$ cat config.mk
export PLATFORM = asap7
export DESIGN_NAME = instr_decode_queue_flat
export DESIGN_NICKNAME = d
export VERILOG_FILES = /design/src/rtl/instr_decode_queue_if.sv /design/src/rtl/instr_decode_queue.sv /design/src/flat_wrapper.sv
export SDC_FILE = /design/constraint.sdc
export NUM_CORES = 1
export LEC_CHECK = 0
export CORE_AREA = 0.5 0.5 16.1 16.3
export CORNER = BC
export CTS_CLUSTER_SIZE = 10
export DETAILED_ROUTE_END_ITERATION = 8
export DIE_AREA = 0 0 16.6 16.8
export DONT_BUFFER_PORTS = 1
export MAX_ROUTING_LAYER = M5
export PLACE_DENSITY_LB_ADDON = 0.2
export SLEW_MARGIN = 40
export SYNTH_ARGS = -nofsm -noshare
export SYNTH_HDL_FRONTEND = slang
export SYNTH_SLANG_ARGS = --single-unit
$ cat constraint.sdc
# times in ps, capacitances in fF
create_clock -name clk -period 220 [get_ports clk]
set_clock_uncertainty 10 [all_clocks]
set_input_delay 11 -clock clk [delete_from_list [all_inputs] [get_ports clk]]
set_output_delay 11 -clock clk [all_outputs]
set_load 10 [all_outputs]
$ cat src/rtl/instr_decode_queue_if.sv
// Handshake bundle between fetch, the decode queue and register-read.
// The master drives instructions in and consumes decoded entries; the slave is the queue.
interface instr_decode_queue_if #(
  parameter int unsigned XLEN = 32
);
  logic            in_valid;
  logic            in_ready;
  logic [31:0]     in_instr;
  logic [XLEN-1:0] in_pc;

  logic            out_valid;
  logic            out_ready;
  logic [XLEN-1:0] out_pc;
  logic [5:0]      out_opcode;
  logic [4:0]      out_rc;
  logic [4:0]      out_ra;
  logic [4:0]      out_rb;
  logic [XLEN-1:0] out_lit;
  logic            out_use_lit;
  logic            out_is_mem;
  logic            out_is_branch;
  logic            out_we;
  logic [3:0]      out_alu_op;
  logic            out_illop;

  modport master (
    output in_valid, in_instr, in_pc, out_ready,
    input  in_ready, out_valid, out_pc, out_opcode, out_rc, out_ra, out_rb, out_lit,
           out_use_lit, out_is_mem, out_is_branch, out_we, out_alu_op, out_illop
  );

  modport slave (
    input  in_valid, in_instr, in_pc, out_ready,
    output in_ready, out_valid, out_pc, out_opcode, out_rc, out_ra, out_rb, out_lit,
           out_use_lit, out_is_mem, out_is_branch, out_we, out_alu_op, out_illop
  );
endinterface

$ cat src/rtl/instr_decode_queue.sv
// Beta decode stage: combinational decode into a BUF_DEPTH-entry FIFO with a registered head.
// Optional macro DECODE_ILLOP_EN flags illegal opcodes on out_illop (tied 0 otherwise).
module instr_decode_queue #(
  parameter int unsigned XLEN      = 32,
  parameter int unsigned BUF_DEPTH = 2
) (
  input logic                 clk,
  input logic                 reset,
  input logic                 flush,
  instr_decode_queue_if.slave bus
);
  localparam int unsigned PtrW = (BUF_DEPTH > 1) ? $clog2(BUF_DEPTH) : 1;
  localparam int unsigned CntW = PtrW + 1;

  typedef struct packed {
    logic [XLEN-1:0] pc;
    logic [5:0]      opcode;
    logic [4:0]      rc;
    logic [4:0]      ra;
    logic [4:0]      rb;
    logic [XLEN-1:0] lit;
    logic            use_lit;
    logic            is_mem;
    logic            is_branch;
    logic            we;
    logic [3:0]      alu_op;
    logic            illop;
  } dec_t;

  dec_t            dec;
  dec_t            mem_q [BUF_DEPTH];
  dec_t            head_q, head_d;
  logic [PtrW-1:0] rd_ptr_q, rd_ptr_d, wr_ptr_q, wr_ptr_d;
  logic [CntW-1:0] count_q, count_d;
  logic [5:0]      op;
  logic            is_ld, is_st, is_ldr, is_jmp, is_beq, is_bne, is_alu, legal;
  logic            full, push, pop, load_head;

  // Decode
  always_comb begin
    op     = bus.in_instr[31:26];
    is_ld  = (op == 6'b011000);
    is_st  = (op == 6'b011001);
    is_jmp = (op == 6'b011011);
    is_beq = (op == 6'b011100);
    is_bne = (op == 6'b011101);
    is_ldr = (op == 6'b011111);
    is_alu = op[5] && (op[3:0] != 4'b0111) && (op[3:0] != 4'b1111);
    legal  = is_alu || is_ld || is_st || is_ldr || is_jmp || is_beq || is_bne;

    dec           = '0;
    dec.pc        = bus.in_pc;
    dec.opcode    = op;
    dec.rc        = bus.in_instr[25:21];
    dec.ra        = bus.in_instr[20:16];
    dec.rb        = bus.in_instr[15:11];
    dec.lit       = {{(XLEN-16){bus.in_instr[15]}}, bus.in_instr[15:0]};
    dec.is_mem    = is_ld || is_st || is_ldr;
    dec.is_branch = is_jmp || is_beq || is_bne;
    dec.use_lit   = (op[5:4] == 2'b11) || dec.is_mem;
    dec.we        = legal && !is_st;
    dec.alu_op    = is_alu ? op[3:0] : 4'b0000;
`ifdef DECODE_ILLOP_EN
    dec.illop     = !legal;
`else
    dec.illop     = 1'b0;
`endif
  end

  // FIFO control; full blocks push even if a pop happens in the same cycle
  always_comb begin
    full     = (count_q == CntW'(BUF_DEPTH));
    push     = bus.in_valid && !full && !flush;
    pop      = (count_q != '0) && bus.out_ready && !flush;
    rd_ptr_d = rd_ptr_q;
    wr_ptr_d = wr_ptr_q;
    count_d  = count_q;
    if (flush) begin
      rd_ptr_d = '0;
      wr_ptr_d = '0;
      count_d  = '0;
    end else begin
      if (push) wr_ptr_d = wr_ptr_q + PtrW'(1);
      if (pop)  rd_ptr_d = rd_ptr_q + PtrW'(1);
      if (push && !pop)      count_d = count_q + CntW'(1);
      else if (pop && !push) count_d = count_q - CntW'(1);
    end
  end

  // The new head may be the entry being written this cycle, so bypass it
  always_comb begin
    head_d    = (push && (wr_ptr_q == rd_ptr_d)) ? dec : mem_q[rd_ptr_d];
    load_head = !flush && (count_d != '0);
  end

  always_ff @(posedge clk) begin
    if (reset) begin
      rd_ptr_q <= '0;
      wr_ptr_q <= '0;
      count_q  <= '0;
      head_q   <= '0;
    end else begin
      if (push)      mem_q[wr_ptr_q] <= dec;
      if (load_head) head_q          <= head_d;
      rd_ptr_q <= rd_ptr_d;
      wr_ptr_q <= wr_ptr_d;
      count_q  <= count_d;
    end
  end

  assign bus.in_ready      = (count_q != CntW'(BUF_DEPTH));
  assign bus.out_valid     = (count_q != '0);
  assign bus.out_pc        = head_q.pc;
  assign bus.out_opcode    = head_q.opcode;
  assign bus.out_rc        = head_q.rc;
  assign bus.out_ra        = head_q.ra;
  assign bus.out_rb        = head_q.rb;
  assign bus.out_lit       = head_q.lit;
  assign bus.out_use_lit   = head_q.use_lit;
  assign bus.out_is_mem    = head_q.is_mem;
  assign bus.out_is_branch = head_q.is_branch;
  assign bus.out_we        = head_q.we;
  assign bus.out_alu_op    = head_q.alu_op;
  assign bus.out_illop     = head_q.illop;
endmodule

$ cat src/flat_wrapper.sv
// flat-port wrapper written by rule: the top's interface ports become plain ports
module instr_decode_queue_flat 
#(
  parameter int unsigned XLEN      = 32,
  parameter int unsigned BUF_DEPTH = 2
)
  (clk, reset, flush, bus_in_valid, bus_in_instr, bus_in_pc, bus_out_ready, bus_in_ready, bus_out_valid, bus_out_pc, bus_out_opcode, bus_out_rc, bus_out_ra, bus_out_rb, bus_out_lit, bus_out_use_lit, bus_out_is_mem, bus_out_is_branch, bus_out_we, bus_out_alu_op, bus_out_illop);
  instr_decode_queue_if #(.XLEN(XLEN)) bus_i ();
  input logic clk;
  input logic reset;
  input logic flush;
  input wire logic [$bits(bus_i.in_valid)-1:0] bus_in_valid;
  input wire logic [$bits(bus_i.in_instr)-1:0] bus_in_instr;
  input wire logic [$bits(bus_i.in_pc)-1:0] bus_in_pc;
  input wire logic [$bits(bus_i.out_ready)-1:0] bus_out_ready;
  output wire logic [$bits(bus_i.in_ready)-1:0] bus_in_ready;
  output wire logic [$bits(bus_i.out_valid)-1:0] bus_out_valid;
  output wire logic [$bits(bus_i.out_pc)-1:0] bus_out_pc;
  output wire logic [$bits(bus_i.out_opcode)-1:0] bus_out_opcode;
  output wire logic [$bits(bus_i.out_rc)-1:0] bus_out_rc;
  output wire logic [$bits(bus_i.out_ra)-1:0] bus_out_ra;
  output wire logic [$bits(bus_i.out_rb)-1:0] bus_out_rb;
  output wire logic [$bits(bus_i.out_lit)-1:0] bus_out_lit;
  output wire logic [$bits(bus_i.out_use_lit)-1:0] bus_out_use_lit;
  output wire logic [$bits(bus_i.out_is_mem)-1:0] bus_out_is_mem;
  output wire logic [$bits(bus_i.out_is_branch)-1:0] bus_out_is_branch;
  output wire logic [$bits(bus_i.out_we)-1:0] bus_out_we;
  output wire logic [$bits(bus_i.out_alu_op)-1:0] bus_out_alu_op;
  output wire logic [$bits(bus_i.out_illop)-1:0] bus_out_illop;
  assign bus_i.in_valid = bus_in_valid;
  assign bus_i.in_instr = bus_in_instr;
  assign bus_i.in_pc = bus_in_pc;
  assign bus_i.out_ready = bus_out_ready;
  assign bus_in_ready = bus_i.in_ready;
  assign bus_out_valid = bus_i.out_valid;
  assign bus_out_pc = bus_i.out_pc;
  assign bus_out_opcode = bus_i.out_opcode;
  assign bus_out_rc = bus_i.out_rc;
  assign bus_out_ra = bus_i.out_ra;
  assign bus_out_rb = bus_i.out_rb;
  assign bus_out_lit = bus_i.out_lit;
  assign bus_out_use_lit = bus_i.out_use_lit;
  assign bus_out_is_mem = bus_i.out_is_mem;
  assign bus_out_is_branch = bus_i.out_is_branch;
  assign bus_out_we = bus_i.out_we;
  assign bus_out_alu_op = bus_i.out_alu_op;
  assign bus_out_illop = bus_i.out_illop;
  instr_decode_queue #(.XLEN(XLEN), .BUF_DEPTH(BUF_DEPTH)) u_core (.clk(clk), .reset(reset), .flush(flush), .bus(bus_i));
endmodule
==> flow_summary.ini, run 1 <==
[clock_tree]
h-tree-depth = 1
clockBufferDepth = 3
cts_root_buf = BUFx4
cts_tree = built
path_clk_slew_ps = 11
cts_buffers = 26
clkLatencyLatePin_ps = 71
cts.sinks = 220

[cells_and_area]
multi_input_area_um2 = 59.2
layoutNonFillerInstCount = 1514
fillerInstances = 1068
fin_nets = 1462
areaGrowthSynthToFinish_pct = 27.3
drive_gt1_share_pct = 44.0
final_area_um2 = 174
regArea_um2 = 64.2
n_antenna_cell = 0

[timing]
drv_slew = 0
setup_viol = 0
timing.final.crit_share_pct = 99.5
timing.slew.headroom_pct = 72.2
fmax_ghz = 4.57
finalHoldViolCount = 0
fin_crit_ps = 219
worstMarginPinSlew_ps = 88.9
tns_ps = 0

[placed_design]
place_congestion = 0.564
port_buffers = 0
placed_area_um2 = 139
dp_cells = 1072
dp_hpwl_mm = 1.75

[routing]
viasPerCell = 7.09
drt-total-wl_mm = 3.09
vias = 10700
first_pass_iters = 4
drc = 0
initialDrtViolationCount = 248
ant_nets = 0
wl_per_cell_um = 2.04

[global_routing]
grt-ovfl-total = 0
grt_pass1_wl_mm = 4.43
gr-usage-m4_pct = 3.08
grt_max_degree = 32
grt.total_usage_pct = 15.3
use_m3_pct = 24.0
top_usage_layer = M2
grt_pass1_vias = 9197
use_m2_pct = 28.2

[power_and_ir_drop]
clkPwrFrac_pct = 25.0
ir_worst_vdd_v = 0.0116
p_total_mw = 4.39
pwr-share-comb_pct = 25.4
swShare_pct = 28.9
p_switching_mw = 1.27
leakage_nw = 108
powerDensity_nw_per_um2 = 25200
internal_power_mw = 3.12
pwr-share-seq_pct = 49.6

[synthesis]
synth_cell_type_count = 31
synth_nets = 1064
yosysSeqAreaShare_pct = 46.9
syn_area_per_cell_um2 = 0.137
ys_top_cells_by_area = DFFHQNx1, AO21x1, NOR2x1
yosysTopAreaCell = DFFHQNx1
synth_common_cells = DFFHQNx1, AO21x1, NOR2x1, INVx1, BUFx2
synth_warnings = 1
netlist.area_leader.share_pct = 46.9
async_reset_ff_share_pct = 0
synthCells = 995
synth_area_um2 = 137
synthMostInstantiatedCell = DFFHQNx1
synthFlopType = DFFHQNx1
synth_seq_cells = 220

[setup_path]
reg2reg_depth = 6
crit_path_max_incr_delay_ps = 40
reg2reg_to = u_core.bus.out_pc[8]
r2r_slack_ps = 1
cp_slowest_cell = DFFHQNx1
start_kind = flop
crit_family = compound AO/OA/AOI/OAI gates
cp_max_fo = 22
critPathKind = reg -> reg
path_cells = BUFx3 > NOR2x1 > AND3x1 > OA31x2 > BUFx6f > AO222x2
worst_setup_path_end_kind = flop
reg2reg_from = u_core.count_q[0]
crit_buf_inv = 2
cp.required_ps = 271
arrival_ps = 270

[min_path]
holdPathStages = 6
worstHoldStart = bus_out_ready
min_to = u_core.count_q[0]
hp-class = in -> reg

[die]
core_area_um2 = 244
fp.dieW_um = 16.6
ios = 165
start_util_pct = 56.1
dieArea_um2 = 279
rows = 58
die_y_um = 16.8

[run]
cap_violations = 0

[outcome]
status = complete, no violations
[kinds of logic (layout without fill, tap and decap cells)]
kind of cell	count (synthesis)	count (layout)	share of synthesized area, %
other	1	1	0.0320
AOI/OAI and AO/OA	372	372	30.0
buffers and inverters	203	606	9.83
DFF	220	220	46.9
xor gates and xnor gates	2	2	0.235
and+or+nand+nor	197	197	12.9
[repair_timing]
| action | 4_1_cts | 5_1_grt |
|---|---|---|
| hold endpoints to repair | 220 | 204 |
| endpoints found under the setup margin | 0 | 1 |
| setup buffers | 0 | 0 |
| gates resized for setup | 0 | 1 |
| hold buffers | 224 | 185 |
[area by class of cell]
| cell class | instances | area share [%] |
|---|---|---|
| multi-input combinational | 571 | 34.0 |
| inverter | 100 | 2.57 |
| clock buffer | 33 | 2.98 |
| timing repair buffer | 473 | 21.6 |
| tap | 116 | 1.94 |
| sequential | 220 | 36.9 |
| tie | 1 | 0.0251 |
[worst reg2reg max path, stage delays in order (launching register included)]
cell	delay, ps
DFFHQNx1	40
BUFx3	19
NOR2x1	10
AND3x1	27
OA31x2	37
BUFx6f	29
AO222x2	36
[registers in the layout, summed over array words and instances (netlist names), 2 cells and up]
register	count
u_core.bus.out_pc	32
u_core.bus.out_rc	5
u_core.bus.out_alu_op	4
u_core.count_q	2
u_core.bus.out_rb	5
u_core.bus.out_ra	5
u_core.mem_q	144
u_core.bus.out_opcode	6
u_core.bus.out_lit	11
[per-stage QoR]
stage,setup slack (ps),util (%),hold WS [ps]
floorplan,-3.35,-,4.58
global placement,6.41,57.0,4.77
detailed placement,5.64,57.0,4.89
CTS,6.87,65.9,-61.2
global route,-2.40,71.5,1.14
finish,1.09,71.5,4.45
[power by group through the flow]
stage	combinational, mW	clock (mW)	sequential [mW]
2_1_floorplan	0.870	0	2.20
3_3_place_gp	0.903	0	2.21
3_5_place_dp	0.912	0	2.22
4_1_cts	1.03	1.10	2.17
5_1_grt	1.15	1.15	2.19
6_report	1.11	1.10	2.18
[worst max path at each step]
stage                      startpoint                    end  slack (ps)  cells after the start
global route        u_core.count_q[0]    u_core.mem_q[1][58]          -2                      8
floorplan           u_core.count_q[0]   u_core.bus.out_rb[4]          -3                      9
finish              u_core.count_q[0]   u_core.bus.out_pc[8]           1                      6
detailed placement  u_core.count_q[1]   u_core.bus.out_ra[4]           6                      6
global placement    u_core.count_q[1]  u_core.bus.out_pc[16]           6                      6
CTS                 u_core.count_q[0]    u_core.mem_q[1][55]           7                      9
[routing by layer]
layer	wire, um	vias up
M1	-	4204
M2	1100	5675
M3	1550	709
M4	345	139
M5	90	0
M6	0	0
M7	0	-
[placed cells by master (no fill, tap or decap), types with 4 or more instances in the layout]
master,netlist,layout
AND4x1,9,9
AND2x2,21,19
BUFx8,0,24
BUFx2,87,412
OAI21x1,66,66
AO21x1,218,217
BUFx6f,3,26
OR3x1,9,9
OA21x2,8,8
INVx1,99,98
DFFHQNx1,220,220
AO222x2,64,64
AO221x1,10,10
NAND2x1,9,9
AND2x4,2,4
BUFx3,6,35
NOR2x1,132,132
AND3x1,8,8
Power figures use the tool's default switching activity.
==> run 2: changes to the inputs <==
--- a/config.mk
+++ b/config.mk
@@ -11,8 +11,10 @@
 export DETAILED_ROUTE_END_ITERATION = 8
 export DIE_AREA = 0 0 16.6 16.8
 export DONT_BUFFER_PORTS = 1
+export GPL_TIMING_DRIVEN = 0
 export MAX_ROUTING_LAYER = M5
 export PLACE_DENSITY_LB_ADDON = 0.2
+export SETUP_SLACK_MARGIN = 10.0
 export SLEW_MARGIN = 40
 export SYNTH_ARGS = -nofsm -noshare
 export SYNTH_HDL_FRONTEND = slang
==> constraint.sdc (replaced) <==
# times in ps, capacitances in fF
create_clock -name clk -period 190 [get_ports clk]
set_clock_uncertainty 10 [all_clocks]
set_input_delay 9.5 -clock clk [delete_from_list [all_inputs] [get_ports clk]]
set_output_delay 9.5 -clock clk [all_outputs]
set_load 10 [all_outputs]
==> flow_summary.ini, run 2 (synthesis results as in run 1) <==
[setup_path]
worst_setup_path_end_kind = flop
cp_max_fo = 8
arrival_ps = 291
start_kind = flop
critPathKind = reg -> reg
cp.required_ps = 248

[power_and_ir_drop]
pwr-share-comb_pct = 27.5
clkPwrFrac_pct = 24.0
pwr-share-seq_pct = 48.5
internal_power_mw = 3.72
ir_worst_vdd_v = 0.0130
p_switching_mw = 1.60
swShare_pct = 30.1
powerDensity_nw_per_um2 = 27000
leakage_nw = 138

[routing]
ant_nets = 0
initialDrtViolationCount = 251
first_pass_iters = 4
viasPerCell = 7.42
vias = 12000
wl_per_cell_um = 2.39
drc = 0
drt-total-wl_mm = 3.85

[global_routing]
grt_pass1_wl_mm = 5.16
grt_max_degree = 13
grt.total_usage_pct = 18.6
grt_pass1_vias = 9919
grt-ovfl-total = 0

[timing]
rsz0062_at_grt = true
fmax_ghz = 4.29
finalHoldViolCount = 0
drv_slew = 0
setup_ws_ps = -43.1
timing.slew.headroom_pct = 75.3
hold_slack_ps = 2.80
worstMarginPinSlew_ps = 78.9
timing.final.crit_share_pct = 123
setup_viol = 228
fin_crit_ps = 233

[cells_and_area]
fillerInstances = 948
drive_gt1_share_pct = 53.2
largest_reg_flops = 144
top_register = u_core.mem_q
final_cell_mix = BUFx2, DFFHQNx1, AO21x1, INVx1, NOR2x2
final_common_cell = BUFx2
final_util_pct = 81.0
n_antenna_cell = 0
areaGrowthSynthToFinish_pct = 44.3
fin_nets = 1560

[die]
die_y_um = 16.8
fp.dieW_um = 16.6
core_area_um2 = 244
start_util_pct = 56.1
rows = 58
dieArea_um2 = 279
ios = 165

[clock_tree]
cts_buffers = 26
clockBufferDepth = 3
h-tree-depth = 1
cts_root_buf = BUFx4
clkLatencyLatePin_ps = 72
cts.sinks = 220
path_clk_slew_ps = 12
cts_tree = built

[placed_design]
port_buffers = 0
place_congestion = 0.592
dp_hpwl_mm = 1.98

[outcome]
violations = negative setup slack
status = finished with violations

[run]
cap_violations = 0

[min_path]
hp-class = in -> reg
==> run 2: cell count changes in the layout (fill, tap and decap cells not counted), sizes merged <==
cell and change:
BUF +97, INV +2, OA31 +1
==> run 2: routing by layer <==
layer,share of wire [%],track usage [%],wire length (um)
M6,0,-,0
M3,51,30.2,1980
M7,0,-,0
M5,3.9,2.99,149
M2,34,33.3,1300
M4,11,2.84,430
==> run 2: final cells by class <==
type / count / area, um2 / share of cell area (%)
flip-flops and latches: 220 / 64.2 / 32.5
repair buffers: 466 / 39.8 / 20.2
clock buffers: 35 / 5.18 / 2.62
plain buffers: 102 / 15.6 / 7.93
inverters: 100 / 4.64 / 2.35
tie cells: 1 / 0.0437 / 0.0222
multi-input cells: 572 / 64.2 / 32.6
repair inverters: 2 / 0.117 / 0.0591
well taps: 116 / 3.38 / 1.71
==> run 2: repair_timing <==
item | CTS | global route
pin swaps | 37 | 30
resized for setup | 149 | 80
gates cloned | 20 | 11
hold endpoints to repair | 220 | 182
endpoints found under the setup margin | 232 | 240
hold buffers | 240 | 168
setup buffers | 26 | 5
==> run 2: power groups by stage <==
stage | sequential [mW] | combinational, mW | clock [mW]
floorplan | 2.58 | 1.06 | 0
global placement | 2.60 | 1.12 | 0
detailed placement | 2.60 | 1.13 | 0
CTS | 2.56 | 1.32 | 1.27
global route | 2.59 | 1.50 | 1.33
finish | 2.58 | 1.46 | 1.28
==> run 2: metrics by stage <==
stage | worst slack, ps | total power [mW] | instance area [um2] | cells | setup TNS [ps]
floorplan | -33.3 | 3.65 | 143 | 995 | -2271
global placement | -61.9 | 3.72 | 146 | 1111 | -4879
detailed placement | -64.1 | 3.73 | 146 | 1111 | -5194
CTS | -36.0 | 5.15 | 180 | 1432 | -4274
global route | -45.3 | 5.42 | 197 | 1614 | -6855
finish | -43.1 | 5.32 | 197 | 1614 | -5995
==> run 2: critical path, cell delays in order (launching register included) <==
cell and delay [ps]:
DFFHQNx2 50, AND2x4 21, OR4x1 32, BUFx6f 18, NAND2x2 13, BUFx12f 18, BUFx12f 17, OAI21x1 9
AO222x2 30
==> run 2: final timing paths <==
kind | start | end | slack [ps] | depth (start not counted)
worst max register to register | u_core.count_q[1] | u_core.bus.out_opcode[3] | -43 | 8
worst max-delay path | u_core.count_q[1] | u_core.bus.out_opcode[3] | -43 | 8
worst min-delay path | bus_in_pc[14] | u_core.mem_q[1][75] | 3 | 7
worst min register to register | u_core.mem_q[0][6] | u_core.mem_q[0][6] | 36 | 2
==> run 3: changes to the inputs <==
--- a/config.mk
+++ b/config.mk
@@ -5,11 +5,13 @@
 export SDC_FILE = /design/constraint.sdc
 export NUM_CORES = 1
 export LEC_CHECK = 0
-export CORE_AREA = 0.5 0.5 16.1 16.3
+export ABC_AREA = 1
+export CAP_MARGIN = 40
+export CORE_AREA = 0.5 0.5 17.4 17.6
 export CORNER = BC
 export CTS_CLUSTER_SIZE = 10
 export DETAILED_ROUTE_END_ITERATION = 8
-export DIE_AREA = 0 0 16.6 16.8
+export DIE_AREA = 0 0 17.9 18.1
 export DONT_BUFFER_PORTS = 1
 export GPL_TIMING_DRIVEN = 0
 export MAX_ROUTING_LAYER = M5
==> flow_summary.ini, run 3 <==
[outcome]
status = finished with violations
violations = negative hold slack, negative setup slack

[routing]
wl_per_cell_um = 2.28
wl_m3_mm = 2.35
route.layer.m2.wl_mm = 1.52
drt-total-wl_mm = 4.49
wl_m4_um = 486
viasPerCell = 6.88
drc = 0
vias = 13500
initialDrtViolationCount = 147
first_pass_iters = 4
ant_nets = 0

[cells_and_area]
areaGrowthSynthToFinish_pct = 41.7
top_register = u_core.mem_q
fin_nets = 1903
drive_gt1_share_pct = 39.8
final_common_cell = BUFx2
final_cell_mix = BUFx2, DFFHQNx1, NAND2x1, INVx1, AO21x1
n_antenna_cell = 0
largest_reg_flops = 144

[timing]
setup_viol = 234
tns_ps = -10031
fin_crit_ps = 255
drv_slew = 0
timing.final.crit_share_pct = 134
hold_slack_ps = -79.5
rsz0062_at_grt = true
finalHoldViolCount = 62
worstMarginPinSlew_ps = 83.0
timing.slew.headroom_pct = 74.1
fmax_ghz = 3.92
setup_ws_ps = -64.9

[die]
ios = 165
dieArea_um2 = 324
start_util_pct = 56.1
die_y_um = 18.1
fp.dieW_um = 17.9
core_area_um2 = 287
rows = 63

[setup_path]
arrival_ps = 311
cp.required_ps = 246
critPathKind = reg -> reg
start_kind = flop
worst_setup_path_end_kind = flop
cp_max_fo = 10

[synthesis]
synthFlopType = DFFHQNx1
synth_area_um2 = 161
async_reset_ff_share_pct = 0
yosysSeqAreaShare_pct = 39.9
syn_area_per_cell_um2 = 0.122
synth_seq_cells = 220
netlist.area_leader.share_pct = 39.9
synth_warnings = 1
synth_common_cells = DFFHQNx1, NAND2x1, NOR2x1, INVx1, AO21x1
synthCells = 1314
synth_cell_type_count = 26
synth_nets = 1383
ys_top_cells_by_area = DFFHQNx1, OAI21x1, AOI21x1
yosysTopAreaCell = DFFHQNx1
synthMostInstantiatedCell = DFFHQNx1

[clock_tree]
cts_root_buf = BUFx4
h-tree-depth = 1
clockBufferDepth = 3
cts.sinks = 220
clkLatencyLatePin_ps = 73
path_clk_slew_ps = 12
cts_tree = built
cts_buffers = 26

[min_path]
hp-class = in -> reg

[placed_design]
port_buffers = 0
dp_hpwl_mm = 2.45
pre_cts_slack_ps = -75.0
place_congestion = 0.614

[run]
cap_violations = 0

[global_routing]
grt_max_degree = 13
grt-ovfl-total = 0
grt_pass1_vias = 11800
grt.total_usage_pct = 18.9
grt_pass1_wl_mm = 6.00

[power_and_ir_drop]
ir_worst_vdd_v = 0.00994
leakage_nw = 159
powerDensity_nw_per_um2 = 23400
run 3: timing repair:
item | 4_1_cts | 5_1_grt
gates resized for setup | 104 | 242
cloned | 16 | 17
pin swaps | 31 | 35
setup buffers | 29 | 22
endpoints found under the setup margin | 241 | 240
hold endpoints to repair | 220 | 166
hold buffers | 307 | 104
run 3: power by group:
| group | internal, mW | switching, mW | total [mW] |
|---|---|---|---|
| Sequential | 2.20 | 0.227 | 2.42 |
| Clock | 0.675 | 0.611 | 1.29 |
| Combinational | 0.755 | 0.871 | 1.63 |
run 3: final cells by class:
type / count / area [um2]
buffer: 112 / 19.6
clock buffer: 36 / 5.21
fill: 1130 / 58.9
inverter: 160 / 7.45
multi-input combinational: 822 / 84.8
sequential: 220 / 64.2
tap: 126 / 3.67
tie: 1 / 0.0437
timing repair buffer: 489 / 42.5
timing repair inverter: 2 / 0.262
run 3: final timing paths:
path | start | end | slack, ps | cells after the start
worst max-delay path | u_core.count_q[0] | u_core.bus.out_rb[4] | -65 | 10
worst min-delay path | flush | u_core.wr_ptr_q | -80 | 1
worst max register to register | u_core.count_q[0] | u_core.bus.out_rb[4] | -65 | 10
worst min register to register | u_core.mem_q[0][73] | u_core.mem_q[0][73] | 35 | 2
run 3: metal layers:
layer / GRT usage [%] / share of wire (%) / vias up
M3: 31.7 / 52 / 957
M2: 32.7 / 34 / 7247
M4: 3.49 / 11 / 140
M6: - / 0 / 0
M5: 2.25 / 2.9 / 0
M7: - / 0 / -
M1: - / - / 5189
run 3: cells by family after synthesis:
kind of cell / synth area share (%)
simple gates: 22.5
buf+inv: 9.94
xor+xnor: 0.0998
other cells: 0.0272
flops: 39.9
compound gates: 27.5
run 3: stage by stage:
step	power [mW]	hold slack (ps)	std cells	instance area, um2	utilization [%]
finish	5.33	-79.5	1968	228	79.4
global route	5.45	-83.1	1968	228	79.4
CTS	5.10	-81.0	1828	206	71.8
detailed placement	3.66	-4.36	1440	170	59.2
global placement	3.65	-4.41	1440	170	59.2
floorplan	3.57	-5.24	1314	166	-
run 3: critical path, stage by stage (launching register included):
cell and delay (ps):
DFFHQNx2 51, NAND2x2 38, INVx2 16, OAI21x1 25, AOI21x1 12, OAI21x1 18
BUFx6f 21, BUFx12f 18, NAND2x1 9, NAND2x1 10, AOI21x1 8
